**src/rtl/exp_filter_mc_pkg.sv**
```systemverilog
// rtl/exp_filter_mc_pkg.sv - shared sizing helpers for the multi-channel exponential filter
package exp_filter_mc_pkg;

    function automatic int clog2(input int value);
        int r;
        int v;
        r = 0;
        v = value - 1;
        while (v > 0) begin
            r = r + 1;
            v = v >> 1;
        end
        return r;
    endfunction

    // Channel tag width; a single-channel build still carries a 1-bit tag
    function automatic int ch_width(input int n_ch);
        return (n_ch > 1) ? clog2(n_ch) : 1;
    endfunction

endpackage

```
**src/rtl/exp_filter_mac.sv**
```systemverilog
// rtl/exp_filter_mac.sv - combinational state update: state + floor((x<<<GUARD - state) * alpha)
module exp_filter_mac #(
    parameter int WIDTH       = 16,
    parameter int ALPHA_WIDTH = 32,
    parameter int GUARD       = 16
) (
    input  logic signed [WIDTH+GUARD-1:0] state,
    input  logic signed [WIDTH-1:0]       x,
    input  logic        [ALPHA_WIDTH-1:0] alpha,
    output logic signed [WIDTH+GUARD-1:0] new_state
);
    localparam int SW = WIDTH + GUARD;
    localparam int DW = SW + 1;
    localparam int PW = DW + ALPHA_WIDTH + 1;

    logic signed [DW-1:0] x_sh;
    logic signed [DW-1:0] state_ext;
    logic signed [DW-1:0] diff;
    logic signed [PW-1:0] diff_w;
    logic signed [PW-1:0] alpha_w;
    logic signed [PW-1:0] prod;
    logic signed [DW-1:0] adj;
    logic signed [DW-1:0] sum;
    logic                 unused_bits;

    // Slicing prod above ALPHA_WIDTH is the floor shift; |adj| <= |diff| so DW bits hold it
    always_comb begin
        x_sh        = {x[WIDTH-1], x, {GUARD{1'b0}}};
        state_ext   = {state[SW-1], state};
        diff        = x_sh - state_ext;
        diff_w      = {{(PW-DW){diff[DW-1]}}, diff};
        alpha_w     = {{(PW-ALPHA_WIDTH){1'b0}}, alpha};
        prod        = diff_w * alpha_w;
        adj         = prod[ALPHA_WIDTH+DW-1:ALPHA_WIDTH];
        sum         = state_ext + adj;
        new_state   = sum[SW-1:0];
        unused_bits = ^{prod[PW-1:ALPHA_WIDTH+DW], prod[ALPHA_WIDTH-1:0], sum[DW-1]};
    end

endmodule

```
**src/rtl/exp_filter_mc.sv**
```systemverilog
// rtl/exp_filter_mc.sv - time-multiplexed N-channel exponential filter; EXP_FILTER_PRIME_EN enables first-sample priming
module exp_filter_mc
    import exp_filter_mc_pkg::*;
#(
    parameter int                     WIDTH       = 16,
    parameter int                     ALPHA_WIDTH = 32,
    parameter int                     GUARD       = 16,
    parameter int                     N_CH        = 4,
    parameter logic [ALPHA_WIDTH-1:0] ALPHA_RST   = ALPHA_WIDTH'(2147484),
    localparam int                    CW          = ch_width(N_CH)
) (
    input  logic                          clk,
    input  logic                          reset,
    input  logic                          in_valid,
    input  logic        [CW-1:0]          in_ch,
    input  logic signed [WIDTH-1:0]       in_data,
    input  logic                          alpha_we,
    input  logic        [CW-1:0]          alpha_ch,
    input  logic        [ALPHA_WIDTH-1:0] alpha_data,
    output logic                          out_valid,
    output logic        [CW-1:0]          out_ch,
    output logic signed [WIDTH-1:0]       out_data
);
    localparam int            SW     = WIDTH + GUARD;
    localparam logic [CW:0]   N_CH_L = (CW+1)'(N_CH);

    logic signed [SW-1:0]          state_q [N_CH];
    logic signed [SW-1:0]          state_d [N_CH];
    logic        [ALPHA_WIDTH-1:0] alpha_q [N_CH];
    logic        [ALPHA_WIDTH-1:0] alpha_d [N_CH];

    logic                          s1_valid_q, s1_valid_d;
    logic        [CW-1:0]          s1_ch_q, s1_ch_d;
    logic signed [WIDTH-1:0]       s1_x_q, s1_x_d;
    logic signed [SW-1:0]          s1_state_q, s1_state_d;
    logic        [ALPHA_WIDTH-1:0] s1_alpha_q, s1_alpha_d;

    logic                          out_valid_q, out_valid_d;
    logic        [CW-1:0]          out_ch_q, out_ch_d;
    logic signed [WIDTH-1:0]       out_data_q, out_data_d;

    logic                          in_ok;
    logic                          fwd;
    logic        [CW-1:0]          rd_ch;
    logic signed [SW-1:0]          mac_state;
    logic signed [SW-1:0]          s2_state;

`ifdef EXP_FILTER_PRIME_EN
    logic                          primed_q [N_CH];
    logic                          primed_d [N_CH];
    logic                          s1_primed_q, s1_primed_d;
`endif

    exp_filter_mac #(
        .WIDTH       (WIDTH),
        .ALPHA_WIDTH (ALPHA_WIDTH),
        .GUARD       (GUARD)
    ) u_mac (
        .state     (s1_state_q),
        .x         (s1_x_q),
        .alpha     (s1_alpha_q),
        .new_state (mac_state)
    );

    // Accept filter and forwarding detect: a same-channel sample in S2 supplies the state S1 reads
    always_comb begin
        in_ok = in_valid && ({1'b0, in_ch} < N_CH_L);
        rd_ch = in_ok ? in_ch : '0;
        fwd   = s1_valid_q && (s1_ch_q == in_ch);
`ifdef EXP_FILTER_PRIME_EN
        s2_state = s1_primed_q ? mac_state : {s1_x_q, {GUARD{1'b0}}};
`else
        s2_state = mac_state;
`endif
    end

    // Register-file write-back of the S2 result and runtime alpha writes
    always_comb begin
        state_d = state_q;
        alpha_d = alpha_q;
        if (s1_valid_q) begin
            state_d[s1_ch_q] = s2_state;
        end
        if (alpha_we && ({1'b0, alpha_ch} < N_CH_L)) begin
            alpha_d[alpha_ch] = alpha_data;
        end
    end

`ifdef EXP_FILTER_PRIME_EN
    // Primed flags follow the same write-back and forwarding path as the state
    always_comb begin
        primed_d = primed_q;
        if (s1_valid_q) begin
            primed_d[s1_ch_q] = 1'b1;
        end
        s1_primed_d = fwd ? 1'b1 : primed_q[rd_ch];
    end
`endif

    // S1 capture and S2 output register next values
    always_comb begin
        s1_valid_d  = in_ok;
        s1_ch_d     = rd_ch;
        s1_x_d      = in_data;
        s1_state_d  = fwd ? s2_state : state_q[rd_ch];
        s1_alpha_d  = alpha_q[rd_ch];
        out_valid_d = s1_valid_q;
        out_ch_d    = s1_valid_q ? s1_ch_q : out_ch_q;
        out_data_d  = s1_valid_q ? s2_state[SW-1:GUARD] : out_data_q;
    end

    // All storage with synchronous active-low reset; in-flight samples are dropped
    always_ff @(posedge clk) begin
        if (!reset) begin
            for (int i = 0; i < N_CH; i++) begin
                state_q[i] <= '0;
                alpha_q[i] <= ALPHA_RST;
`ifdef EXP_FILTER_PRIME_EN
                primed_q[i] <= 1'b0;
`endif
            end
`ifdef EXP_FILTER_PRIME_EN
            s1_primed_q <= 1'b0;
`endif
            s1_valid_q  <= 1'b0;
            s1_ch_q     <= '0;
            s1_x_q      <= '0;
            s1_state_q  <= '0;
            s1_alpha_q  <= '0;
            out_valid_q <= 1'b0;
            out_ch_q    <= '0;
            out_data_q  <= '0;
        end else begin
            state_q     <= state_d;
            alpha_q     <= alpha_d;
`ifdef EXP_FILTER_PRIME_EN
            primed_q    <= primed_d;
            s1_primed_q <= s1_primed_d;
`endif
            s1_valid_q  <= s1_valid_d;
            s1_ch_q     <= s1_ch_d;
            s1_x_q      <= s1_x_d;
            s1_state_q  <= s1_state_d;
            s1_alpha_q  <= s1_alpha_d;
            out_valid_q <= out_valid_d;
            out_ch_q    <= out_ch_d;
            out_data_q  <= out_data_d;
        end
    end

    assign out_valid = out_valid_q;
    assign out_ch    = out_ch_q;
    assign out_data  = out_data_q;

endmodule

```
**config.mk**
```make
export PLATFORM = asap7
export DESIGN_NAME = exp_filter_mc
export DESIGN_NICKNAME = d
export VERILOG_FILES = /design/src/rtl/exp_filter_mc_pkg.sv /design/src/rtl/exp_filter_mac.sv /design/src/rtl/exp_filter_mc.sv
export SDC_FILE = /design/constraint.sdc
export NUM_CORES = 2
export LEC_CHECK = 0
export BUFFER_PORTS_ARGS = -buffer_cell BUFx3_ASAP7_75t_R
export CORE_ASPECT_RATIO = 0.9
export CORE_MARGIN = 1.2
export CORE_UTILIZATION = 52
export CORNER = TC
export CTS_CLUSTER_DIAMETER = 30
export DETAILED_ROUTE_END_ITERATION = 6
export GPL_TIMING_DRIVEN = 0
export PLACE_DENSITY_LB_ADDON = 0.12
export SKIP_LAST_GASP = 1
export SYNTH_ARGS = -nofsm -noshare
export SYNTH_HDL_FRONTEND = slang
export SYNTH_SLANG_ARGS = --single-unit
```
**constraint.sdc**
```tcl
# times in ps, capacitances in fF
create_clock -name clk -period 3420 [get_ports clk]
set_clock_uncertainty 15 [all_clocks]
set_input_delay 342 -clock clk [delete_from_list [all_inputs] [get_ports clk]]
set_output_delay 342 -clock clk [all_outputs]
set_load 0.5 [all_outputs]
```
==> flow_summary.yaml <==
clock_network:
  numCtsBuffers: 17
  holdBufCountCts: 0
  cts_setup_buffers: 0
  root_buffer: "BUFx8"
  clockBufferDepth: 3
  clock-sinks: 358
  clk_pin_slew_ps: 19
  tritoncts: "done"
  clkLatencyLatePin_ps: 90
  cts_max_level: 1
  cts_resized: 0
detailed_routing:
  drtAntennaViolNets: 0
  wirelength_um: 25900
  routed-via-count: 63200
  viasPerCell: 7.96
  wl_m2_um: 8180
  wl_per_cell_um: 3.27
  m4WireLength_um: 4960
  route.detailed.drc: 0
  wl_m3_um: 11800
  drt_iter0_drc: 1590
  drtPass1Iterations: 4
worst_hold_path:
  hold_path_depth: 2
  hold_path_class: "reg -> reg"
  min_from: "state_q[93]$_SDFFE_PN0P_"
cells_and_area:
  drive_gt1_share_pct: 30.9
  fin_area_um2: 844
  final_cell_mix: "INVx1, FAx1, NOR2x1"
  mostFrequentLayoutCell: "INVx1"
  fill_cells: 8855
  regArea_um2: 104
  syn_to_final_growth_pct: 2.82
  multiInputGateArea_um2: 597
  antennaDiodeCount: 0
  layout.nets: 8681
grt:
  use_m4_pct: 8.59
  grt_pass1_vias: 56400
  grt_busiest_layer: "M2"
  overflow: 0
  grt_first_pass_wirelength_um: 36700
  m2_usage_pct: 39.9
  use_m3_pct: 32.9
  grtUsageTotal_pct: 17.3
  grt_max_degree: 28
synthesis:
  avgSynthCellArea_um2: 0.110
  syn-num-nets: 8590
  yosysWarnings: 1
  async_flop_share_pct: 0
  synth_flop_cell: "DFFHQNx1"
  ys_ff_latch: 358
  synth.distinct_cells: 47
  netlist_area_um2: 820
  synth_seq_area_share_pct: 12.7
  synth_cells: 7488
critical_path:
  r2r_start: "s1_state_q[1]$_SDFF_PN0_"
  required_ps: 3484
  timing.critical_path.from: "s1_state_q[1]$_SDFF_PN0_"
  critPathSlowestCell: "FAx1"
  reg2reg_slack_ps: 1072
  r2r_cells: 49
  crit_path_start_kind: "register"
  path_class: "reg -> reg"
  worstPathMaxFanout: 14
  critPathArrivalTime_ps: 2413
  cp-end-kind: "register"
  slowest_delay_ps: 184
die:
  die_y_um: 40.1
  pin_count: 75
  core_mm2: 0.00157
  design.die.area_mm2: 0.00177
  start_util_pct: 52.3
  die_x_um: 44.3
  rows: 139
sta:
  min_period_over_period_pct: 68.7
  slew_violations: 0
  period_minus_slack_ps: 2348
  max_freq_mhz: 426
  rsz0062_at_grt: "no"
  setup_viol: 0
  fin_setup_tns_ps: 0
  finalHoldViolations: 0
  slew_headroom_pct: 14.4
  tightestPinTransition_ps: 274
placed_design:
  io_buffer_count: 71
  placed_area_um2: 837
  dpl.hpwl_um: 21200
  gp_congestion: 0.729
outcome:
  outcome: "completed"
job:
  drv_cap: 0
[state kept, by name, indices dropped and copies added, names as in the netlist]
signal,cells
alpha_q,128
state_q,128
s1_alpha_q,32
s1_state_q,32
out_data,16
s1_x_q,16
out_ch,2
s1_ch_q,2
out_valid,1
out_valid_d,1
[cell usage after synthesis (all sizes together) (8+ instances only)]
| library cell | n | area (um2) |
|---|---|---|
| AND5 | 15 | 1.75 |
| OA22 | 10 | 1.46 |
| AND4 | 32 | 3.27 |
| DFFHQN | 358 | 104 |
| AOI22 | 10 | 1.46 |
| OAI21 | 39 | 4.55 |
| NAND2 | 504 | 44.1 |
| NOR2 | 699 | 61.1 |
| XNOR2 | 250 | 40.2 |
| AO211 | 8 | 1.87 |
| OR3 | 154 | 13.5 |
| OR5 | 10 | 1.17 |
| AND3 | 79 | 6.94 |
| OR4 | 52 | 5.31 |
| FA | 1046 | 214 |
| AOI211 | 19 | 3.32 |
| NAND3 | 12 | 1.92 |
| BUF | 431 | 32.0 |
| OA31 | 23 | 5.03 |
| MAJ | 125 | 16.4 |
| NOR3 | 11 | 1.76 |
| OA211 | 422 | 49.2 |
| OA21 | 167 | 17.0 |
| INV | 1991 | 87.1 |
| OR2 | 545 | 47.7 |
| AO21 | 137 | 12.0 |
| AO221 | 14 | 2.04 |
| AOI21 | 41 | 4.78 |
| AND2 | 138 | 12.1 |
| XOR2 | 115 | 18.4 |
[path summary, 6_finish.rpt]
check,to
setup / recovery,out_data[9]$_SDFFE_PN0P_
hold / removal,state_q[93]$_SDFFE_PN0P_
setup reg to reg,out_data[9]$_SDFFE_PN0P_
hold reg to reg,state_q[93]$_SDFFE_PN0P_
[worst max-delay path, delay by kind of cell (launching register included)]
family | cells | cell delay (ps)
adders and majority gates | 8 | 617
buffers and inverters | 12 | 446
DFF | 1 | 56
AOI/OAI and AO/OA | 11 | 364
and+or+nand+nor | 15 | 609
xor gates and xnor gates | 3 | 184
[through the flow]
stage,hold slack [ps],setup WS [ps],utilization (%),std cells
after global placement,50.6,1126,53.3,7907
final,50.8,1072,53.8,7935
after CTS,50.7,1113,53.8,7935
after global routing,53.4,1034,53.8,7935
after detailed placement,50.1,1125,53.4,7908
after floorplan,48.6,1413,-,7488
[kinds of logic (layout without fill, tap and decap cells)]
| family | Yosys count | in the layout | synth area share (%) |
|---|---|---|---|
| adder cells (fa/ha/maj) | 1171 | 1171 | 28.0 |
| XOR/XNOR | 365 | 365 | 7.15 |
| flip-flops | 358 | 358 | 12.7 |
| AO/OA/AOI/OAI | 921 | 921 | 13.1 |
| AND/OR/NAND/NOR | 2251 | 2251 | 24.5 |
| buffers and inverters | 2422 | 2521 | 14.5 |
[area by class of cell]
class	instances	share of cell area [%]
inverter	1991	10.3
timing repair buffer	72	0.774
sequential	358	12.4
multi-input combinational	4708	70.8
clock buffer	27	0.766
tap	348	1.20
buffer	431	3.79
[routing by layer]
metal	vias up	part of all wire, %
M1	20300	-
M4	570	19
M5	74	3.3
M2	36100	32
M7	-	0.13
M3	6176	45
M6	14	0.42
Power is not shown: default switching activity piles up to over one toggle a cycle in this logic, so the estimate is an artifact.
